File: src/rtl/coin_animator.sv
// Coin sprite animator: sweeps a COIN_SIZE x COIN_SIZE sprite horizontally across
// the VGA frame, erasing/redrawing once per frame period, and reports completion.
module coin_animator #(
   parameter int         X_LEFT       = 20,
   parameter int         X_RIGHT      = 130,
   parameter int         Y_POS        = 60,
   parameter int         COIN_SIZE    = 4,
   parameter int         STEP         = 4,
   parameter int         FRAME_CYCLES = 833333,
   parameter logic [2:0] COIN_COLOUR  = 3'b110,
   parameter logic [2:0] BG_COLOUR    = 3'b000
) (
   input  logic       clock,
   input  logic       reset,
   input  logic       start_animation,
   input  logic       dir,
   output logic [7:0] x,
   output logic [6:0] y,
   output logic [2:0] colour,
   output logic       plot,
   output logic       done
);

   localparam int LOG = $clog2(COIN_SIZE);
   localparam int CW  = 2 * LOG;
   localparam int FW  = $clog2(FRAME_CYCLES + 1);

   localparam logic [CW-1:0] PIX_LAST   = '1;
   localparam logic [FW-1:0] FRAME_LAST = FW'(FRAME_CYCLES - 1);
   localparam logic [7:0]    XL         = 8'(X_LEFT);
   localparam logic [7:0]    XR         = 8'(X_RIGHT);
   localparam logic [8:0]    STEP9      = 9'(STEP);
   localparam logic [6:0]    Y0         = 7'(Y_POS);

   typedef enum logic [2:0] {IDLE, DRAW, WAIT, ERASE, MOVE, DONE} state_t;

   state_t          state;
   logic [7:0]      pos, target;
   logic            dir_r;
   logic [CW-1:0]   pix;
   logic [FW-1:0]   frame;
   logic [LOG-1:0]  col, row;
   logic [8:0]      pos_up;

   // COIN_SIZE is a power of two, so the pixel counter splits directly into row/col.
   assign col    = pix[LOG-1:0];
   assign row    = pix[CW-1:LOG];
   assign pos_up = {1'b0, pos} + STEP9;

   always_ff @(posedge clock or posedge reset) begin
      if (reset) begin
         state  <= IDLE;
         pos    <= '0;
         target <= '0;
         dir_r  <= 1'b0;
         pix    <= '0;
         frame  <= '0;
         x      <= '0;
         y      <= '0;
         colour <= '0;
         plot   <= 1'b0;
         done   <= 1'b0;
      end else begin
         plot <= 1'b0;
         case (state)
            IDLE: begin
               done <= 1'b0;
               if (start_animation) begin
                  dir_r  <= dir;
                  pos    <= dir ? XR : XL;
                  target <= dir ? XL : XR;
                  pix    <= '0;
                  state  <= DRAW;
               end
            end
            DRAW, ERASE: begin
               x      <= pos + {{(8-LOG){1'b0}}, col};
               y      <= Y0 + {{(7-LOG){1'b0}}, row};
               colour <= (state == DRAW) ? COIN_COLOUR : BG_COLOUR;
               plot   <= 1'b1;
               // Counter wraps to zero on the last pixel, ready for the next sweep.
               pix    <= pix + 1'b1;
               if (pix == PIX_LAST)
                  state <= (state == DRAW) ? WAIT : MOVE;
            end
            WAIT: begin
               if (frame == FRAME_LAST) begin
                  frame <= '0;
                  if (pos == target) begin
                     state <= DONE;
                     done  <= 1'b1;
                  end else begin
                     state <= ERASE;
                  end
               end else begin
                  frame <= frame + 1'b1;
               end
            end
            MOVE: begin
               // Clamp in 9 bits so the final partial step lands exactly on target.
               if (!dir_r)
                  pos <= (pos_up >= {1'b0, target}) ? target : pos_up[7:0];
               else
                  pos <= ({1'b0, pos} <= {1'b0, target} + STEP9) ? target : pos - STEP9[7:0];
               state <= DRAW;
            end
            DONE: begin
               if (!start_animation) begin
                  done  <= 1'b0;
                  state <= IDLE;
               end
            end
            default: state <= IDLE;
         endcase
      end
   end

endmodule

File: config.mk
export PLATFORM = ihp-sg13g2
export DESIGN_NAME = coin_animator
export DESIGN_NICKNAME = d
export VERILOG_FILES = /design/src/rtl/coin_animator.sv
export SDC_FILE = /design/constraint.sdc
export NUM_CORES = 1
export LEC_CHECK = 0
export BUFFER_PORTS_ARGS = -buffer_cell sg13g2_buf_2
export CAP_MARGIN = 20
export CELL_PAD_IN_SITES_DETAIL_PLACEMENT = 0
export CELL_PAD_IN_SITES_GLOBAL_PLACEMENT = 1
export CORE_ASPECT_RATIO = 0.6
export CORE_MARGIN = 24
export CORE_UTILIZATION = 43
export DETAILED_ROUTE_END_ITERATION = 10
export PLACE_DENSITY = 0.88
export SLEW_MARGIN = 20
export SYNTH_ARGS = -nofsm -noshare
export SYNTH_HDL_FRONTEND = slang
export SYNTH_SLANG_ARGS = --single-unit
File: constraint.sdc
create_clock -name clock -period 1.35 [get_ports clock]
set_input_delay 0.3375 -clock clock [delete_from_list [all_inputs] [get_ports clock]]
set_output_delay 0.3375 -clock clock [all_outputs]
set_load 0.01 [all_outputs]
==> results of run 1 <==
## final timing paths
check / from / endpoint / slack [ns] / cells past startpoint
setup / recovery: pos[4] / pos[3] / 0.07 / 6
hold / removal: x[5] / x[5] / 0.28 / 2
setup reg to reg: pos[4] / pos[3] / 0.07 / 6
hold reg to reg: x[5] / x[5] / 0.28 / 2
max in group asynchronous: reset / frame[17] / 0.61 / 4
min in group asynchronous: reset / y[4] / 0.41 / 2
## what timing repair did
action,4_1_cts,5_1_grt
endpoints found under the setup margin,0,15
resized for setup,0,18
setup buffers,0,3
## power by group
part           internal [mW]  switching [mW]  total, mW
combinational          0.886            1.13       2.02
clock                  0.504           0.380      0.884
sequential              2.63           0.291       2.92
## cell families after synthesis
family | Yosys count
compound gates | 78
flops | 50
mux | 6
simple gates | 154
buf+inv | 43
other cells | 1
xor+xnor | 17
## stage by stage
| stage | power [mW] | std cells | worst slack (ns) | area [µm²] |
|---|---|---|---|---|
| floorplan | 4.33 | 350 | 0.0476 | 5440 |
| global placement | 4.78 | 395 | 0.0628 | 5730 |
| detailed placement | 4.84 | 395 | 0.0420 | 5730 |
| CTS | 5.74 | 410 | 0.0400 | 5970 |
| global route | 6.19 | 413 | -0.00390 | 6080 |
| finish | 5.82 | 413 | 0.0697 | 6080 |
## layer usage
metal | up-vias | GRT usage (%)
Metal1 | 1369 | -
Metal2 | 1188 | 11.1
Metal3 | 34 | 10.0
Metal4 | 2 | 0
Metal5 | - | 0
## state kept, by name, indices dropped and copies added (netlist names)
register / count
frame: 20
x: 8
pos: 7
pix: 4
state: 3
y: 3
target: 2
colour: 1
done: 1
plot: 1
## layout make-up
type                    count  share of cell area, %
multi-input cells         255                   42.6
inverters                  18                   1.64
flip-flops and latches     50                   40.5
tie cells                   2                  0.239
repair buffers             73                   11.0
clock buffers               9                   3.49
clock inverters             6                  0.537
## placed cells by master, fill, tap and decap left out, types with 3 or more instances in the layout
| master | Yosys | layout |
|---|---|---|
| a21o_1 | 3 | 3 |
| a22oi_1 | 3 | 3 |
| nor2_1 | 19 | 19 |
| nor4_2 | 2 | 3 |
| nor2_2 | 3 | 3 |
| buf_2 | 1 | 28 |
| buf_1 | 15 | 39 |
| nand3b_1 | 3 | 3 |
| a221oi_1 | 8 | 8 |
| a21oi_1 | 17 | 17 |
| inv_1 | 18 | 23 |
| xor2_1 | 4 | 4 |
| and3_1 | 6 | 6 |
| nor3_1 | 9 | 9 |
| and2_2 | 2 | 4 |
| xnor2_1 | 13 | 13 |
| nor2b_1 | 7 | 7 |
| and2_1 | 12 | 10 |
| o21ai_1 | 46 | 46 |
| dfrbpq_1 | 50 | 45 |
| nand2_1 | 42 | 42 |
| nand4_1 | 6 | 6 |
| mux2_1 | 5 | 5 |
| dfrbpq_2 | 0 | 5 |
| nand2b_1 | 8 | 8 |
| and4_1 | 7 | 7 |
| nand3_1 | 19 | 19 |
| buf_8 | 6 | 14 |
## critical path: stages (launching register included)
cell and delay (ns):
dfrbpq_2 0.23, nand3_1 0.12, and2_2 0.14, a221oi_1 0.18, and3_1 0.25, nand2b_1 0.11
mux4_1 0.15
==> impl_metrics.yaml, run 1 <==
route:
  drcViolationCount: 0
  viasPerCell: 6.28
  route.metal4.wl_um: 149
  routed_wl_um: 9910
  wl_metal3_um: 5280
  wire_per_inst_um: 24.0
  ant_nets: 0
  metal2_length_um: 4430
  routed.top_layer: "Metal5"
  drtIter0Drc: 180
  drt_first_pass_iters: 4
  vias: 2593
synth:
  syn-cell-area_um2: 5430
  ys_seq_area_share_pct: 45.1
  synthSimpleGateAreaFrac_pct: 26.3
  synthTopCellsByArea: "dfrbpq_1 (45%), o21ai_1 (7.7%), nand2_1 (5.6%), xnor2_1 (3.5%), nand3_1 (3.2%)"
  synth_comb_area_leader: "simple AND/OR/NAND/NOR gates"
  synth_common_cells: "dfrbpq_1 (50), o21ai_1 (46), nand2_1 (42)"
  synth.most_common_cell: "dfrbpq_1"
  synthCells: 349
  synth_warnings: 1
  synth_area_leader_cell: "dfrbpq_1"
  synth_ff_type: "dfrbpq_1"
  synthMuxAreaShare_pct: 2.37
  ys_ff_latch: 50
  synth.distinct_cells: 37
  syn_area_per_cell_um2: 15.6
  synthXorXnorAreaFrac_pct: 4.54
  synth_compound_area_share_pct: 14.2
  synth.top_cell.area_share_pct: 45.1
sta:
  relSlewSlack_pct: 91.2
  min_period_ns: 1.28
  finClkSkew_ns: 0.00328
  hold_violations: 0
  tightest_slew_ns: 0.219
  setup_viol: 0
  finalCritPeriodShare_pct: 94.8
  timing.fmax_mhz: 781
  rsz0062_at_grt: "true"
  maxSlewViolCount: 0
  whs_ns: 0.282
  setup_tns_ns: 0
  drv_fanout: 0
critical_path:
  crit_path_start_kind: "flop"
  cp_max_fo: 7
  cp.arrival_ns: 1.34
  worstPathRequired_ns: 1.41
  endpoint_kind: "flop"
  crit_type: "reg2reg"
floorplanning:
  core_um2: 12100
  rows: 22
  dieArea_um2: 26100
  tap-cell-count: 0
  die_x_um: 193
  start_util_pct: 45.1
  io-pin-count: 24
  die_h_um: 135
min_path:
  hp-class: "reg2reg"
layout:
  fin_nets: 413
  drive_gt1_share_pct: 15.0
  fillers: 713
  multi_input_area_um2: 2590
  syn_to_final_growth_pct: 11.9
  seqCellArea_um2: 2460
  final_core_util_pct: 50.4
  n_antenna_cell: 0
cts:
  cts_tree: "built"
  cts-root-buf: "buf_8"
  clk_latency_ns: 0.18
  holdBufCountCts: 0
  numClockSinks: 50
  cts.path.max_buffers: 2
  cts_made_buffers: 9
  cts.reportedPaths.clkPinSlew_ns: 0.03
  h-tree-depth: 3
grt:
  grt_max_degree: 9
  track_usage_pct: 5.26
  grt_pass1_wl_um: 15900
  grt_pass1_vias: 2683
  antenna_found_initial: 0
  grt_overflow_total: 0
placed_design:
  gp_congestion: 0.471
  hpwl_um: 7790
  io_buffers: 21
outcome:
  status: "finished, final reports clean"
pwr:
  power_density_nw_per_um2: 958
  ir_worst_vdd_mv: 13.3
  power_leakage_nw: 402
run:
  cap_violations: 0
Note: power is estimated with default switching activity, not from simulation.
==> inputs of run 2 (changes only) <==
Settings changed: ABC_AREA from default to 1, CORE_UTILIZATION 43 to 42, PLACE_DENSITY 0.88 to 0.89.
==> run 2 against run 1 <==
- routed wire length is 3.8% lower
- sequential share of layout area grew 1.9 points
- synthesized cell count grew 3.7%
- register-to-register slack hardly changed
- first-iteration DRC count down 18%
- worst setup slack worse by 0.0063 ns
- via count decreased by 3.9%
- total power fell by 3.0%
- global-route usage shrank 0.11 points
- critical endpoint is now pos[5]
==> impl_metrics.yaml, run 2 <==
route:
  drcViolationCount: 0
  viasPerCell: 5.74
  ant_nets: 0
  drtIter0Drc: 148
  vias: 2491
  drt_first_pass_iters: 4
  wire_per_inst_um: 22.0
  routed_wl_um: 9530
layout:
  layout_common_cells: "inv_1 (63), nand2_1 (55), o21ai_1 (42), buf_1 (41), dfrbpq_1 (40)"
  largest_reg_flops: 20
  n_antenna_cell: 0
  drive_gt1_share_pct: 16.4
  syn_to_final_growth_pct: 16.3
  largestRegisters: "frame: 20 flops, x: 8 flops, pos: 7 flops"
  fin_nets: 434
  instances_no_fill: 434
  final_common_cell: "inv_1"
  final_core_util_pct: 52.1
  fillers: 650
  seqCellArea_um2: 2470
  multi_input_area_um2: 2220
  largest-register: "frame"
floorplanning:
  dieArea_um2: 25000
  core_um2: 11200
  rows: 21
  tap-cell-count: 0
  die_h_um: 133
  die_x_um: 189
  start_util_pct: 44.8
  io-pin-count: 24
synth:
  ys_seq_area_share_pct: 49.0
  synth_area_leader_cell: "dfrbpq_1"
  synth_ff_type: "dfrbpq_1"
  synth.distinct_cells: 24
  synthCells: 362
  synthTopCellsByArea: "dfrbpq_1 (49%), nand2_1 (8.7%), o21ai_1 (7.6%), inv_1 (6.5%), nor2_1 (5.2%)"
  syn-cell-area_um2: 5000
  ys_ff_latch: 50
  synth.top_cell.area_share_pct: 49.0
  syn_area_per_cell_um2: 13.8
  synth_warnings: 1
  synth_common_cells: "inv_1 (60), nand2_1 (60), dfrbpq_1 (50)"
placed_design:
  hpwl_um: 7500
  gp_congestion: 0.511
  io_buffers: 21
  dp.cells: 410
pwr:
  switching_power_mw: 1.81
  power.internal_mw: 3.83
  power_density_nw_per_um2: 970
  power_leakage_nw: 360
  clock_power_share_pct: 15.6
  p_seq_share_pct: 51.2
  ir_worst_vdd_mv: 17.0
  p_sw_share_pct: 32.1
  pwr-share-comb_pct: 33.2
grt:
  grt_pass1_vias: 2665
  track_usage_pct: 5.15
  antenna_found_initial: 0
  grt_pass1_wl_um: 15200
  grt_max_degree: 9
  grt_overflow_total: 0
sta:
  maxSlewViolCount: 0
  finalCritPeriodShare_pct: 95.3
  whs_ns: 0.286
  setup_viol: 0
  min_period_ns: 1.29
  timing.fmax_mhz: 777
  drv_fanout: 0
  rsz0062_at_grt: "true"
  relSlewSlack_pct: 90.4
  hold_violations: 0
  tightest_slew_ns: 0.242
  finClkSkew_ns: 0.00590
cts:
  cts-root-buf: "buf_8"
  cts_made_buffers: 9
  cts.path.max_buffers: 2
  cts_tree: "built"
  numClockSinks: 50
  cts.reportedPaths.clkPinSlew_ns: 0.03
  clk_latency_ns: 0.17
  h-tree-depth: 3
critical_path:
  cp_max_fo: 6
  endpoint_kind: "flop"
  r2r_setup_slack_ns: 0.06
  cp.arrival_ns: 1.35
  crit_type: "reg2reg"
  worstPathRequired_ns: 1.41
  crit_path_start_kind: "flop"
outcome:
  status: "finished, final reports clean"
run:
  cap_violations: 0
min_path:
  hp-class: "reg2reg"
[run 2: cell count changes in the layout (fill, tap and decap cells not counted), moves of 6 or more]
cell      previous run  this run
inv_1               23        63
nand2_2              0         8
a221oi_1             8         0
a21oi_1             17        24
and2_1              10         2
and3_1               6         0
and4_1               7         0
nor2_1              19        33
nor3_1               9         2
nand2_1             42        55
[run 2: cell families after synthesis]
kind of cell	count (synthesis)	share of synthesized area [%]
simple gates	153	25.4
compound gates	73	13.5
buf+inv	72	8.27
flops	50	49.0
xor+xnor	13	3.77
other cells	1	0.145
[run 2: timing repair]
action	CTS	global route
setup endpoints to repair	3	14
pin swaps	1	12
hold buffers	0	0
resized for setup	0	28
setup buffers	1	8
[run 2: worst paths after layout]
kind                            startpoint  endpoint  depth (start not counted)
max in group asynchronous            reset      y[1]                          4
worst min register to register    frame[6]  frame[6]                          2
worst max-delay path                pos[2]    pos[5]                         12
worst max register to register      pos[2]    pos[5]                         12
min in group asynchronous            reset  state[1]                          2
worst min-delay path              frame[6]  frame[6]                          2
[run 2: cell type report]
cell class,instances,area share (%)
Sequential cell,50,42.4
Inverter,62,5.96
Multi-Input combinational cell,239,38.2
Clock buffer,9,3.65
Clock inverter,6,0.561
Timing Repair Buffer,66,9.01
Tie cell,2,0.249
[run 2: worst max-delay path, cell delays in order, from the launching register on]
cell and delay, ns:
dfrbpq_2 0.21, nand3_1 0.12, buf_2 0.12, xnor2_1 0.12
nor2_1 0.07, nand3_1 0.11, nand2_2 0.07, nand2_2 0.06
nor2_2 0.10, nand2_1 0.07, nand2_1 0.04, nand2_1 0.05
nand2_1 0.04
[run 2: metal layers]
metal	global-route usage, %	routed length (µm)	vias to the layer above
Metal4	0	150	0
Metal1	-	-	1340
Metal3	10.5	5350	31
Metal5	0	0	-
Metal2	9.93	4040	1120
[run 2: power groups by stage]
stage | Combinational (mW) | Clock [mW] | Sequential (mW)
global placement | 1.77 | 0 | 2.87
CTS | 1.79 | 0.897 | 2.86
floorplan | 1.16 | 0 | 2.85
finish | 1.88 | 0.880 | 2.89
detailed placement | 1.76 | 0 | 2.89
global route | 2.12 | 0.940 | 2.93
[run 2: stage by stage]
stage / instance area, µm² / setup TNS, ns / power [mW] / setup slack (ns)
after CTS: 5650 / 0 / 5.55 / 0.00966
final: 5820 / 0 / 5.65 / 0.0634
after global placement: 5400 / 0 / 4.64 / 0.0374
after floorplan: 5010 / 0 / 4.01 / 0.0239
after global routing: 5820 / -0.178 / 5.99 / -0.0425
after detailed placement: 5400 / -0.100 / 4.65 / -0.0375
==> inputs of run 3 (changes only) <==
Settings changed: REMOVE_ABC_BUFFERS from default to 1.
==> run 3 against run 2 <==
- sequential share of layout area shrank 0.70 points
- final cell count grew 1.8%
- routed wire length shrank 2.4%
- core utilization grew 0.80 points
- via count grew 1.1%
- sequential power is essentially flat
- non-clock buffer count grew 8
- critical path type unchanged
- largest cell class unchanged
==> impl_metrics.yaml, run 3 (synthesized netlist as in run 2, its figures left out) <==
critical_path:
  crit_path_start_kind: "flop"
  endpoint_kind: "flop"
  crit_end: "pos[6]"
  r2r_setup_slack_ns: 0.03
  worstReg2RegStart: "pos[2]"
  timing.rr.end: "pos[6]"
  crit_type: "reg2reg"
  cp_max_fo: 4
  reg2reg_depth: 12
  cp.arrival_ns: 1.39
  worstPathRequired_ns: 1.41
  cp-startpoint: "pos[2]"
sta:
  fin_ws_ns: 0.0290
  drv_fanout: 0
  timing.fmax_mhz: 757
  maxSlewViolCount: 0
  min_period_ns: 1.32
  setup_viol: 0
  finalCritPeriodShare_pct: 97.8
  tightest_slew_ns: 0.229
  relSlewSlack_pct: 90.9
  rsz0062_at_grt: "true"
  hold_violations: 0
  finClkSkew_ns: 0.00369
run:
  cap_violations: 0
cts:
  cts.reportedPaths.clkPinSlew_ns: 0.03
  h-tree-depth: 3
  cts_tree: "built"
  cts_made_buffers: 9
  cts-root-buf: "buf_8"
  cts.path.max_buffers: 2
  holdBufCountCts: 0
  clk_latency_ns: 0.18
  numClockSinks: 50
grt:
  grt_pass1_vias: 2706
  grt_overflow_total: 0
  antenna_found_initial: 0
  track_usage_pct: 5.20
  grt_pass1_wl_um: 15300
  grt_max_degree: 9
layout:
  seqCellArea_um2: 2460
  instances_no_fill: 442
  n_antenna_cell: 0
  syn_to_final_growth_pct: 18.1
  largest-register: "frame"
  final_common_cell: "inv_1"
  layout_common_cells: "inv_1 (64), nand2_1 (53), buf_1 (44), o21ai_1 (42), dfrbpq_1 (42)"
  final_cell_area_um2: 5910
  multi_input_area_um2: 2210
  fillers: 662
  drive_gt1_share_pct: 16.7
  largest_reg_flops: 20
  fin_nets: 442
  final_core_util_pct: 52.9
  largestRegisters: "frame: 20 flops, x: 8 flops, pos: 7 flops"
pwr:
  clock_power_share_pct: 15.8
  p_seq_share_pct: 50.2
  finalPower_mw: 5.69
  power.internal_mw: 3.88
  pwr-share-comb_pct: 34.0
  power_leakage_nw: 353
  switching_power_mw: 1.81
  p_sw_share_pct: 31.8
  ir_worst_vdd_mv: 15.0
  power_density_nw_per_um2: 963
placed_design:
  place_area_um2: 5480
  gp_congestion: 0.520
  dp.cells: 416
  io_buffers: 21
  hpwl_um: 7120
  post-place-ws_ns: -0.00748
route:
  drt_first_pass_iters: 4
  vias: 2519
  routed_wl_um: 9300
  ant_nets: 0
  drcViolationCount: 0
  viasPerCell: 5.70
  drtIter0Drc: 107
  wire_per_inst_um: 21.0
floorplanning:
  die_h_um: 133
  io-pin-count: 24
  start_util_pct: 44.8
  core_um2: 11200
  die_x_um: 189
  dieArea_um2: 25000
  rows: 21
  tap-cell-count: 0
min_path:
  hp-class: "reg2reg"
outcome:
  status: "finished, final reports clean"
run 3: repair_timing:
action / CTS / global route
endpoints found under the setup margin: 3 / 19
setup buffers: 0 / 11
gates resized for setup: 1 / 26
pin swaps: 0 / 7
run 3: metal layers:
layer   vias up  wire (µm)  GRT usage (%)
Metal1     1360          -              -
Metal2     1131       3940           10.3
Metal3       28       5200           10.4
Metal4        0        160          0.125
Metal5        -          0              0
run 3: final cells by class:
type / count / area share (%)
Tie cell: 2 / 0.246
Timing Repair Buffer: 74 / 10.6
Clock inverter: 6 / 0.553
Inverter: 62 / 5.90
Sequential cell: 50 / 41.7
Clock buffer: 9 / 3.59
Multi-Input combinational cell: 239 / 37.4
run 3: worst max-delay path: stages, from the launching register on:
cell and delay, ns:
dfrbpq_2 0.20, nand3_1 0.13, buf_2 0.12, xnor2_1 0.11, nor2_1 0.07, nand3_1 0.13, nand2_2 0.06, nand2_2 0.06
nor2_2 0.13, nand2_1 0.07, nand2b_1 0.05, nand2_1 0.05, nand2_1 0.03
run 3: worst min-delay path by stage:
stage	startpoint	end	slack, ns	cells past startpoint
6_report	frame[3]	frame[3]	0.28	1
3_5_place_dp	frame[3]	frame[3]	0.28	1
5_1_grt	frame[3]	frame[3]	0.30	1
4_1_cts	frame[3]	frame[3]	0.29	1
3_3_place_gp	frame[6]	frame[6]	0.27	2
2_1_floorplan	frame[3]	frame[3]	0.26	1
run 3: stage by stage:
stage | setup TNS [ns] | hold slack [ns]
floorplan | -3.73 | 0.260
global placement | 0 | 0.273
detailed placement | -0.00748 | 0.278
CTS | 0 | 0.287
global route | -0.427 | 0.304
finish | 0 | 0.283
run 3: power by group through the flow:
stage | clock, mW | sequential, mW | combinational [mW]
4_1_cts | 0.919 | 2.84 | 1.82
6_report | 0.899 | 2.86 | 1.93
3_3_place_gp | 0 | 2.85 | 1.78
3_5_place_dp | 0 | 2.86 | 1.80
2_1_floorplan | 0 | 2.87 | 1.11
5_1_grt | 0.969 | 2.90 | 2.22
